<file path="src/rtl/cavlc_bit_serializer_if.sv">
// rtl/cavlc_bit_serializer_if.sv - request/bitstream bundle between controller, serializer and bit FIFO
interface cavlc_bit_serializer_if #(
  parameter int MAX_LEN = 16,
  parameter int LEN_W   = 5
);
  logic               start;
  logic [MAX_LEN-1:0] data_in;
  logic [LEN_W-1:0]   len_in;
  logic               msb_first;
  logic               fifo_full;
  logic               fifo_push;
  logic               fifo_data;
  logic               busy;
  logic               done;

  modport master (
    output start, data_in, len_in, msb_first, fifo_full,
    input  fifo_push, fifo_data, busy, done
  );

  modport slave (
    input  start, data_in, len_in, msb_first, fifo_full,
    output fifo_push, fifo_data, busy, done
  );
endinterface

</file>
<file path="src/rtl/cavlc_bit_serializer.sv">
// rtl/cavlc_bit_serializer.sv - serializes a right-aligned field one bit per cycle into a bit FIFO
// Optional FIFO back-pressure stalls are enabled by defining CAVLC_SER_BACKPRESSURE_EN.
module cavlc_bit_serializer #(
  parameter int MAX_LEN = 16,
  parameter int LEN_W   = 5
) (
  input logic                  clk,
  input logic                  rst,
  cavlc_bit_serializer_if.slave bus
);

  typedef enum logic [1:0] {
    IDLE  = 2'd0,
    SHIFT = 2'd1,
    DONE  = 2'd2
  } state_e;

  localparam logic [LEN_W-1:0] MAX_LEN_L = LEN_W'(MAX_LEN);

  state_e             state_q;
  logic [MAX_LEN-1:0] shift_q;
  logic [LEN_W-1:0]   count_q;
  logic               msb_q;
  logic               push_q;
  logic               data_q;
  logic               busy_q;
  logic               done_q;

  logic               stall;
  logic [LEN_W-1:0]   len_clamped;
  logic [MAX_LEN-1:0] load_val;
  logic               next_bit;

`ifdef CAVLC_SER_BACKPRESSURE_EN
  assign stall = bus.fifo_full;
`else
  logic unused_fifo_full;
  assign unused_fifo_full = bus.fifo_full;
  assign stall            = 1'b0;
`endif

  // MSB-first fields are left-aligned at load so both orders shift out of a fixed end.
  always_comb begin
    len_clamped = (bus.len_in > MAX_LEN_L) ? MAX_LEN_L : bus.len_in;
    load_val    = bus.msb_first ? (bus.data_in << (MAX_LEN_L - len_clamped)) : bus.data_in;
    next_bit    = msb_q ? shift_q[MAX_LEN-1] : shift_q[0];
  end

  always_ff @(posedge clk) begin
    if (rst) begin
      state_q <= IDLE;
      shift_q <= '0;
      count_q <= '0;
      msb_q   <= 1'b0;
      push_q  <= 1'b0;
      data_q  <= 1'b0;
      busy_q  <= 1'b0;
      done_q  <= 1'b0;
    end else begin
      case (state_q)
        IDLE: begin
          push_q <= 1'b0;
          data_q <= 1'b0;
          done_q <= 1'b0;
          if (bus.start) begin
            shift_q <= load_val;
            msb_q   <= bus.msb_first;
            count_q <= len_clamped;
            busy_q  <= 1'b1;
            state_q <= (len_clamped != '0) ? SHIFT : DONE;
          end
        end
        SHIFT: begin
          done_q <= 1'b0;
          if (stall) begin
            push_q <= 1'b0;
          end else begin
            push_q  <= 1'b1;
            data_q  <= next_bit;
            shift_q <= msb_q ? (shift_q << 1) : (shift_q >> 1);
            count_q <= count_q - LEN_W'(1);
            if (count_q == LEN_W'(1)) begin
              state_q <= DONE;
            end
          end
        end
        DONE: begin
          push_q  <= 1'b0;
          data_q  <= 1'b0;
          done_q  <= 1'b1;
          busy_q  <= 1'b0;
          state_q <= IDLE;
        end
        default: begin
          push_q  <= 1'b0;
          data_q  <= 1'b0;
          done_q  <= 1'b0;
          busy_q  <= 1'b0;
          state_q <= IDLE;
        end
      endcase
    end
  end

  assign bus.fifo_push = push_q;
  assign bus.fifo_data = data_q;
  assign bus.busy      = busy_q;
  assign bus.done      = done_q;

endmodule

</file>
<file path="src/flat_wrapper.sv">
// flat-port wrapper written by rule: the top's interface ports become plain ports
module cavlc_bit_serializer_flat 
#(
  parameter int MAX_LEN = 16,
  parameter int LEN_W   = 5
)
  (clk, rst, bus_start, bus_data_in, bus_len_in, bus_msb_first, bus_fifo_full, bus_fifo_push, bus_fifo_data, bus_busy, bus_done);
  cavlc_bit_serializer_if #(.MAX_LEN(MAX_LEN), .LEN_W(LEN_W)) bus_i ();
  input logic clk;
  input logic rst;
  input wire logic [$bits(bus_i.start)-1:0] bus_start;
  input wire logic [$bits(bus_i.data_in)-1:0] bus_data_in;
  input wire logic [$bits(bus_i.len_in)-1:0] bus_len_in;
  input wire logic [$bits(bus_i.msb_first)-1:0] bus_msb_first;
  input wire logic [$bits(bus_i.fifo_full)-1:0] bus_fifo_full;
  output wire logic [$bits(bus_i.fifo_push)-1:0] bus_fifo_push;
  output wire logic [$bits(bus_i.fifo_data)-1:0] bus_fifo_data;
  output wire logic [$bits(bus_i.busy)-1:0] bus_busy;
  output wire logic [$bits(bus_i.done)-1:0] bus_done;
  assign bus_i.start = bus_start;
  assign bus_i.data_in = bus_data_in;
  assign bus_i.len_in = bus_len_in;
  assign bus_i.msb_first = bus_msb_first;
  assign bus_i.fifo_full = bus_fifo_full;
  assign bus_fifo_push = bus_i.fifo_push;
  assign bus_fifo_data = bus_i.fifo_data;
  assign bus_busy = bus_i.busy;
  assign bus_done = bus_i.done;
  cavlc_bit_serializer #(.MAX_LEN(MAX_LEN), .LEN_W(LEN_W)) u_core (.clk(clk), .rst(rst), .bus(bus_i));
endmodule
</file>
<file path="config.mk">
export PLATFORM = asap7
export DESIGN_NAME = cavlc_bit_serializer_flat
export DESIGN_NICKNAME = d
export VERILOG_FILES = /design/src/rtl/cavlc_bit_serializer_if.sv /design/src/rtl/cavlc_bit_serializer.sv /design/src/flat_wrapper.sv
export SDC_FILE = /design/constraint.sdc
export NUM_CORES = 1
export LEC_CHECK = 0
export ABC_AREA = 1
export ABC_CLOCK_PERIOD_IN_PS = 579
export BUFFER_PORTS_ARGS = -buffer_cell BUFx2_ASAP7_75t_R
export CORE_MARGIN = 1.2
export CORE_UTILIZATION = 65
export CORNER = BC
export CTS_CLUSTER_SIZE = 40
export DETAILED_ROUTE_END_ITERATION = 7
export PLACE_DENSITY_LB_ADDON = 0.05
export SYNTH_ARGS = -nofsm -noshare
export SYNTH_HDL_FRONTEND = slang
export SYNTH_SLANG_ARGS = --single-unit
</file>
<file path="constraint.sdc">
# times in ps, capacitances in fF
create_clock -name clk -period 579 [get_ports clk]
set_input_delay 28.95 -clock clk [delete_from_list [all_inputs] [get_ports clk]]
set_output_delay 28.95 -clock clk [all_outputs]
set_load 1 [all_outputs]
</file>
; Word level (Yosys, flattened, before mapping)
; Index checks and enable logic that the tools add are counted.
[totals]
register_bits = 28
wordCells = 42
[op_classes]
add_sub_neg = 2
magnitude_cmp = 1
eq_ne = 5
shifts = 1
muxes = 16
n_bitwise = 1
reduce_logical = 8
[op_table]
columns = cell, n
row1 = 16-bit 2-to-1 mux, 3
row2 = 16-bit one-hot mux with 2 select lines, 1
row3 = 16-bit by 5-bit << shifter with 16-bit output, 1
row4 = 5-bit 2-to-1 mux, 2
row5 = 5-bit one-hot mux with 2 select lines, 1
row6 = 2-bit AND reduction, 4
row7 = 2-bit 2-to-1 mux, 3
row8 = "5-bit by 1-bit equality test with 1-bit output, second input constant", 1
row9 = "5-bit > comparator, second input constant", 1
row10 = 5-bit nonzero test, 1
row11 = "5-bit by 1-bit subtractor with 5-bit output, second input constant", 1
row12 = "5-bit subtractor, first input constant", 1
row13 = 1-bit 2-to-1 mux, 4
row14 = 2-bit one-hot mux with 2 select lines, 1
row15 = "2-bit by 1-bit equality test with 1-bit output, second input constant", 1
row16 = "2-bit equality test, second input constant", 1
row17 = 2-bit zero test, 1
row18 = "2-bit by 1-bit inequality test with 1-bit output, second input constant", 1
row19 = "2-bit inequality test, second input constant", 1
row20 = 1-bit one-hot mux with 2 select lines, 1
row21 = 2-bit nonzero test, 1
row22 = 2-bit OR reduction, 1
row23 = 1-bit NOT, 1

; Longest topological paths before layout
; Gate-level depths: netlist of run 1.
[depth]
ltp_word = 7
depth_mapped = 11

; Least setup slack after synthesis of run 1
; OpenSTA, ideal clock, no wires.
[synth_timing]
path_type = flip-flop to flip-flop
from = register u_core.state_q[0]
to = register u_core.shift_q[10]
setup_ps = 15.1
t_arrival_ps = 186.1
path_slack_ps = 377.8
stages_incl_launch_ff = 9
path_buffers = 2
path_cell_list = DFFHQNx1 > NOR2x1 > AO21x1 > BUFx2 > INVx1 > BUFx2 > AO21x1 > AOI21x1 > OA21x2
[synth_between]
elab_chain_len = 3
[synth_rtl]
columns = element, line_no
row1 = start: declaration, cavlc_bit_serializer.sv:20  ; state_e state_q;
row2 = start signal: assignment, cavlc_bit_serializer.sv:70  ; state_q <= (len_clamped != '0) ? SHIFT : DONE;
row3 = 2-bit by 1-bit equality test with 1-bit output / 2-bit zero test (equally long branches), cavlc_bit_serializer.sv:60  ; case (state_q)
row4 = 2-bit nonzero test (no source line) / 2-bit inequality test (equally long branches), -
row5 = 2-bit AND reduction (no source line), -
row6 = end signal: assignment, cavlc_bit_serializer.sv:66  ; shift_q <= load_val;
row7 = end signal: assignment, cavlc_bit_serializer.sv:80  ; shift_q <= msb_q ? (shift_q << 1) : (shift_q >> 1);
row8 = end: declaration, cavlc_bit_serializer.sv:21  ; logic [MAX_LEN-1:0] shift_q;
; Several ways; a longest one is shown, not always the timed one.
; A chain may end at the register's enable or synchronous reset.

; Worst setup path after layout of run 1
; Ends and elaborated chain as after synthesis.

==> results.yml, run 1 <==
synthesis:
  post_synth.cell_area_avg_um2: 0.110
  postSynthCellCount: 376
  synth_sequential_area_ratio_pct: 19.8
  syn-num-nets: 402
  number_of_different_library_cells_in_the_post_synthesis_netlist: 32
  ys_ff_latch: 28
  synth.cell_area_um2: 41.3
  ys.warnings.count: 1
worst_setup_path:
  timing.rr.end: "u_core.shift_q[10]"
  timing.critical_path.cells: "NOR2x1, AO21x1, INVx1, AO21x1, AOI21x1, OA21x2"
  cp-end-kind: "register"
  critical_path.most_common_cell: "AO21x1_ASAP7_75t_R"
  path_class: "register to register"
  path_max_fanout: 27
  worst-endpoint-arrival_ps: 389
  r2r_slack_ps: 220
  worst_path_largest_cell_delay_ps: 82
  reg2reg_from: "u_core.state_q[0]"
  critical_path.startpoint_type: "register"
  wp_data_required_ps: 609
  r2r_cell_count: 6
  crit_slowest_cell: "INVx1_ASAP7_75t_R"
  critPathBufInv: 1
  timing.critical_path.max_delay_family: "compound AO/OA/AOI/OAI gates"
clocking:
  cts_tree: "done"
  post_cts_resized: 0
  cts_made_buffers: 3
  ctsRootBufferMaster: "BUFx2_ASAP7_75t_R"
  worstSkewPairLatency_ps: 38
  cts_hold_repair.buffers: 0
  cts.sinks: 28
  clkTransAtPathRegs_ps: 32
  cts-htree-levels: 1
  cts_max_path_buffers: 2
  postCtsSetupRepairBufs: 0
die:
  rows: 28
  die_area_um2: 108
  floorplan.initialDensity_pct: 69.3
  die_h_um: 10.4
  design.core.area_um2: 59.6
  num_io_pins: 30
  die-width_um: 10.4
hold_path:
  holdCritStartpoint: "bus_msb_first"
  hold_path_class: "primary input to register"
  worst_hold_path.endpoint: "u_core.msb_q"
  worst_hold_path.num_cells: 2
sta:
  finalSetupTns_ps: 0
  maxClockFrequency_mhz: 2780
  timing.max_slew.rel_slack_pct: 54.3
  timing.final.max_slew_violations: 0
  timing.clock.skew_ps: 3.33
  worst_pin_slew_ps: 146
  final_hold_viol_count: 0
  finalHoldWorstSlack_ps: 14.8
  setup_viol_count_final: 0
  rsz0062_at_grt: "no"
  min_period_ps: 359
  fin_crit_sh_pct: 62.0
global_route:
  grt_start_max_net_pins: 28
  first_global_vias: 2844
  grt_use_total_pct: 8.75
  global_route.overflow_total: 0
  grt_pass1_wl_um: 1280
cells_and_area:
  antenna_cells_inserted: 0
  num-nets-final: 412
  area_overhead_vs_synth_pct: 3.85
  drive_above_1_share_pct: 20.8
flow_run:
  timing.max_cap.violations: 0
power:
  max_rail_drop_vdd_v: 0.00158
  powerDensity_mw_per_mm2: 5870
  leakage_nw: 24.4
route:
  routed_wl_um: 778
  detail_route.wl_per_cell_um: 1.77
  drt_pre_antenna_iters: 4
  vias_per_cell: 7.05
  drt_first_iter_violations: 57
  ant_nets: 0
  drcViolationCount: 0
  route.vias.total: 3102
placed_design:
  placed_wire_length_estimate_after_detailed_placement_um: 623
  place.port_buffers: 28
  gp_congestion: 0.571
status:
  outcome: "finished, final reports clean"
[cell families (layout without fill, tap and decap cells)]
| logic type | Yosys count | count (layout) | share of synthesized area [%] |
|---|---|---|---|
| XOR/XNOR | 5 | 5 | 1.94 |
| buffers and inverters | 67 | 75 | 10.6 |
| AND/OR/NAND/NOR | 123 | 123 | 27.8 |
| AO/OA/AOI/OAI | 153 | 153 | 39.9 |
| flip-flops | 28 | 28 | 19.8 |
[cell usage in the layout, fill, tap and decap left out]
| cell type | synthesis | final |
|---|---|---|
| OR5x1_ASAP7_75t_R | 2 | 2 |
| AND2x2_ASAP7_75t_R | 14 | 14 |
| OA22x2_ASAP7_75t_R | 1 | 1 |
| OA211x2_ASAP7_75t_R | 3 | 3 |
| NOR2x2_ASAP7_75t_R | 1 | 1 |
| DFFHQNx1_ASAP7_75t_R | 28 | 28 |
| OAI21x1_ASAP7_75t_R | 34 | 34 |
| OR2x2_ASAP7_75t_R | 2 | 2 |
| AOI22x1_ASAP7_75t_R | 2 | 2 |
| INVx1_ASAP7_75t_R | 40 | 40 |
| NOR2x1_ASAP7_75t_R | 24 | 24 |
| NOR3x1_ASAP7_75t_R | 1 | 1 |
| INVx4_ASAP7_75t_R | 2 | 2 |
| AOI21x1_ASAP7_75t_R | 49 | 49 |
| OR4x1_ASAP7_75t_R | 1 | 1 |
| INVx5_ASAP7_75t_R | 1 | 1 |
| NAND3x1_ASAP7_75t_R | 5 | 5 |
| AO22x1_ASAP7_75t_R | 1 | 1 |
| NAND2x2_ASAP7_75t_R | 2 | 2 |
| AO21x1_ASAP7_75t_R | 44 | 44 |
| OAI22x1_ASAP7_75t_R | 2 | 2 |
| AND3x1_ASAP7_75t_R | 4 | 4 |
| BUFx2_ASAP7_75t_R | 16 | 31 |
| INVx2_ASAP7_75t_R | 1 | 1 |
| NAND2x1_ASAP7_75t_R | 65 | 65 |
| XOR2x2_ASAP7_75t_R | 5 | 5 |
| AND4x1_ASAP7_75t_R | 2 | 2 |
| OA21x2_ASAP7_75t_R | 17 | 17 |
[cell type report]
type / count / area (um2)
multi-input combinational: 281 / 28.8
fill: 349 / 16.7
sequential: 28 / 8.16
inverter: 44 / 2.08
timing repair buffer: 28 / 2.04
tap: 56 / 1.63
clock buffer: 3 / 0.219
[sequential cells by signal (all words and copies together), names as in the netlist]
register / cells
u_core.bus.done: 1
u_core.count_q: 5
u_core.bus.busy: 1
u_core.state_q: 2
u_core.bus.fifo_data: 1
u_core.msb_q: 1
u_core.shift_q: 16
u_core.bus.fifo_push: 1
[power breakdown]
| part | total [mW] | leakage [nW] | switching (mW) | internal, mW |
|---|---|---|---|---|
| Combinational | 0.130 | 19.7 | 0.0766 | 0.0536 |
| Clock | 0.0279 | 0.130 | 0.0207 | 0.00716 |
| Sequential | 0.0937 | 4.53 | 0.00846 | 0.0852 |
| Total | 0.252 | 24.4 | 0.106 | 0.146 |
[Yosys cell counts, drive strengths merged]
library cell  count  area share, %
NAND2            67             14
AOI21            49             14
AO21             44            9.3
INV              44            5.0
OAI21            34            9.6
DFFHQN           28             20
NOR2             25            5.4
BUF              23            5.6
OA21             17            4.2
AND2             14            3.0
NAND3             5            1.9
XOR2              5            1.9
AND3              4           0.85
OA211             3           0.85
AND4              2           0.49
AOI22             2           0.71
OAI22             2           0.71
OR2               2           0.42
OR5               2           0.56
AO22              1           0.32
NOR3              1           0.39
OA22              1           0.35
OR4               1           0.25
[metal layers]
| metal | global-route usage, % | wire, um | vias to the layer above |
|---|---|---|---|
| M7 | 0 | 0 | - |
| M6 | 0 | 0 | 0 |
| M5 | 0.957 | 12 | 0 |
| M4 | 1.92 | 65 | 13 |
| M3 | 17.7 | 374 | 169 |
| M2 | 21.4 | 325 | 1659 |
| M1 | - | - | 1261 |
[through the flow]
step           instances  power [mW]  area [um2]  setup slack, ps  util, %
5_1_grt              440       0.260        42.9              206     72.0
6_report             440       0.252        42.9              220     72.0
3_5_place_dp         437       0.226        42.7              226     71.6
4_1_cts              440       0.252        42.9              222     72.0
2_1_floorplan        376       0.216        41.3              378        -
3_3_place_gp         437       0.225        42.7              225     71.6
[worst max path at each step]
stage | start | end | slack, ps | depth (start not counted)
after floorplan | u_core.state_q[0] | u_core.shift_q[10] | 378 | 8
after global placement | u_core.state_q[0] | u_core.shift_q[10] | 225 | 6
after detailed placement | u_core.state_q[0] | u_core.shift_q[10] | 226 | 6
after CTS | u_core.state_q[0] | u_core.count_q[1] | 222 | 6
after global routing | u_core.state_q[0] | u_core.shift_q[10] | 206 | 6
final | u_core.state_q[0] | u_core.shift_q[10] | 220 | 6
(Power assumes the default switching activity.)
==> run 2, diff against run 1 <==
ABC_CLOCK_PERIOD_IN_PS = 310   (was 579)
CORE_UTILIZATION = 55   (was 65)
clock period = 310 ps   (was 579 ps; I/O delays follow)
==> results.yml, run 2 (synthesis gave the netlist of run 1 again) <==
status:
  outcome: "finished, final reports clean"
cells_and_area:
  multiInputGateArea_um2: 28.8
  num-nets-final: 418
  antenna_cells_inserted: 0
  largest_register: "u_core.shift_q"
  number_of_flip_flops_under_the_largest_register_name: 16
  combined_flip_flop_and_latch_cell_area_um2: 8.16
  area_overhead_vs_synth_pct: 5.51
  largestRegisters: "u_core.shift_q: 16 flops, u_core.count_q: 5 flops, u_core.state_q: 2 flops"
  layout.filler_cells: 420
  drive_above_1_share_pct: 22.1
  leading_cell_type_in_the_layout_fill_and_taps_excluded: "NAND2x1_ASAP7_75t_R"
  final_area_um2: 43.6
  final_cell_mix: "NAND2x1_ASAP7_75t_R (65), AOI21x1_ASAP7_75t_R (49), AO21x1_ASAP7_75t_R (44)"
placed_design:
  placed_wire_length_estimate_after_detailed_placement_um: 648
  gp_congestion: 0.585
  placed_area_um2: 43.3
  place.port_buffers: 28
die:
  floorplan.initialDensity_pct: 57.5
  num_io_pins: 30
  die_area_um2: 122
  die_h_um: 11.1
  rows: 31
  design.core.area_um2: 71.9
  die-width_um: 11.1
worst_setup_path:
  worst-endpoint-arrival_ps: 241
  reg2reg_from: "u_core.state_q[0]"
  r2r_slack_ps: 96
  timing.rr.end: "u_core.count_q[2]"
  path_class: "register to register"
  path_max_fanout: 20
  r2r_cell_count: 6
  cp-end-kind: "register"
  wp_data_required_ps: 337
  critical_path.startpoint_type: "register"
route:
  drt_pre_antenna_iters: 3
  routed_wl_um: 817
  ant_nets: 0
  route.vias.total: 3081
  detail_route.wl_per_cell_um: 1.81
  drcViolationCount: 0
  drt_first_iter_violations: 85
  vias_per_cell: 6.82
clocking:
  postCtsSetupRepairBufs: 0
  ctsRootBufferMaster: "BUFx2_ASAP7_75t_R"
  cts-htree-levels: 1
  cts_made_buffers: 3
  clkTransAtPathRegs_ps: 31
  cts_tree: "done"
  cts_max_path_buffers: 2
  cts.sinks: 28
  worstSkewPairLatency_ps: 38
global_route:
  first_global_vias: 2857
  grt_pass1_wl_um: 1330
  grt_use_total_pct: 8.29
  grt_start_max_net_pins: 26
  global_route.overflow_total: 0
power:
  max_rail_drop_vdd_v: 0.00246
  powerDensity_mw_per_mm2: 10900
  netSwitchingPower_mw: 0.199
  netSwitchingFraction_pct: 42.2
  pwr-share-comb_pct: 52.3
  leakage_nw: 24.8
  internal_pwr_total_mw: 0.273
  clock_power_share_pct: 11.3
  seqPwrFrac_pct: 36.4
sta:
  maxClockFrequency_mhz: 4680
  finalSetupTns_ps: 0
  timing.clock.skew_ps: 4.12
  worst_pin_slew_ps: 128
  final_hold_viol_count: 0
  timing.max_slew.rel_slack_pct: 60.1
  fin_crit_sh_pct: 68.9
  rsz0062_at_grt: "no"
  min_period_ps: 214
  setup_viol_count_final: 0
  timing.final.max_slew_violations: 0
hold_path:
  worst_hold_path.endpoint: "u_core.state_q[0]"
  worst_hold_path.num_cells: 2
  holdCritStartpoint: "rst"
  hold_path_class: "primary input to register"
flow_run:
  timing.max_cap.violations: 0
[run 2: cell types whose count changed in the layout (fill, tap and decap cells not counted)]
cell and delta:
BUFx3_ASAP7_75t_R +5, BUFx2_ASAP7_75t_R +1
[run 2: cell type report]
| cell class | instances | area share [%] |
|---|---|---|
| repair buffers | 34 | 5.85 |
| multi-input cells | 281 | 66.0 |
| well taps | 62 | 4.15 |
| inverters | 44 | 4.78 |
| clock buffers | 3 | 0.502 |
| flip-flops and latches | 28 | 18.7 |
[run 2: power by group through the flow]
stage / Combinational (mW) / Clock, mW / Sequential (mW)
after floorplan: 0.228 / 0 / 0.176
after global placement: 0.246 / 0 / 0.177
after detailed placement: 0.247 / 0 / 0.177
after CTS: 0.248 / 0.0538 / 0.172
after global routing: 0.259 / 0.0575 / 0.173
final: 0.248 / 0.0532 / 0.172
[run 2: worst max-delay path by stage]
stage,start,endpoint,slack [ps]
floorplan,u_core.state_q[0],u_core.shift_q[10],109
global placement,bus_len_in[4],u_core.shift_q[6],62
detailed placement,bus_len_in[4],u_core.shift_q[6],59
CTS,u_core.state_q[0],u_core.shift_q[10],99
global route,u_core.state_q[0],u_core.shift_q[10],90
finish,u_core.state_q[0],u_core.count_q[2],96
[run 2: timing repair]
| action | 4_1_cts | 5_1_grt |
|---|---|---|
| hold endpoints to repair | 0 | 1 |
| hold buffers | 0 | 1 |
| gates resized for setup | 0 | 0 |
[run 2: metal layers]
layer / wire length [um] / vias up / track usage (%) / share of wire (%)
M6: 0 / 0 / 0 / 0
M3: 391 / 147 / 16.5 / 48
M2: 340 / 1643 / 19.7 / 42
M7: 0 / - / 0 / 0
M5: 17 / 0 / 1.32 / 2.1
M4: 68 / 18 / 2.55 / 8.3
M1: - / 1273 / - / -
[run 2: worst max-delay path, cell delays in order, from the launching register on]
cell	delay [ps]
DFFHQNx1_ASAP7_75t_R	60
NOR2x1_ASAP7_75t_R	18
AO21x1_ASAP7_75t_R	17
INVx1_ASAP7_75t_R	49
AO21x1_ASAP7_75t_R	29
AO21x1_ASAP7_75t_R	17
AOI21x1_ASAP7_75t_R	9
[run 2: through the flow]
step                      total power, mW  hold WS, ps  utilization [%]  setup WS [ps]  std cells
after floorplan                     0.403         30.6                -            109        376
after global placement              0.423         43.9             60.2           61.7        448
after detailed placement            0.424         44.0             60.2           59.1        448
after CTS                           0.473        0.165             60.5           98.7        451
after global routing                0.490         2.80             60.6           89.8        452
final                               0.473         3.01             60.6           96.4        452
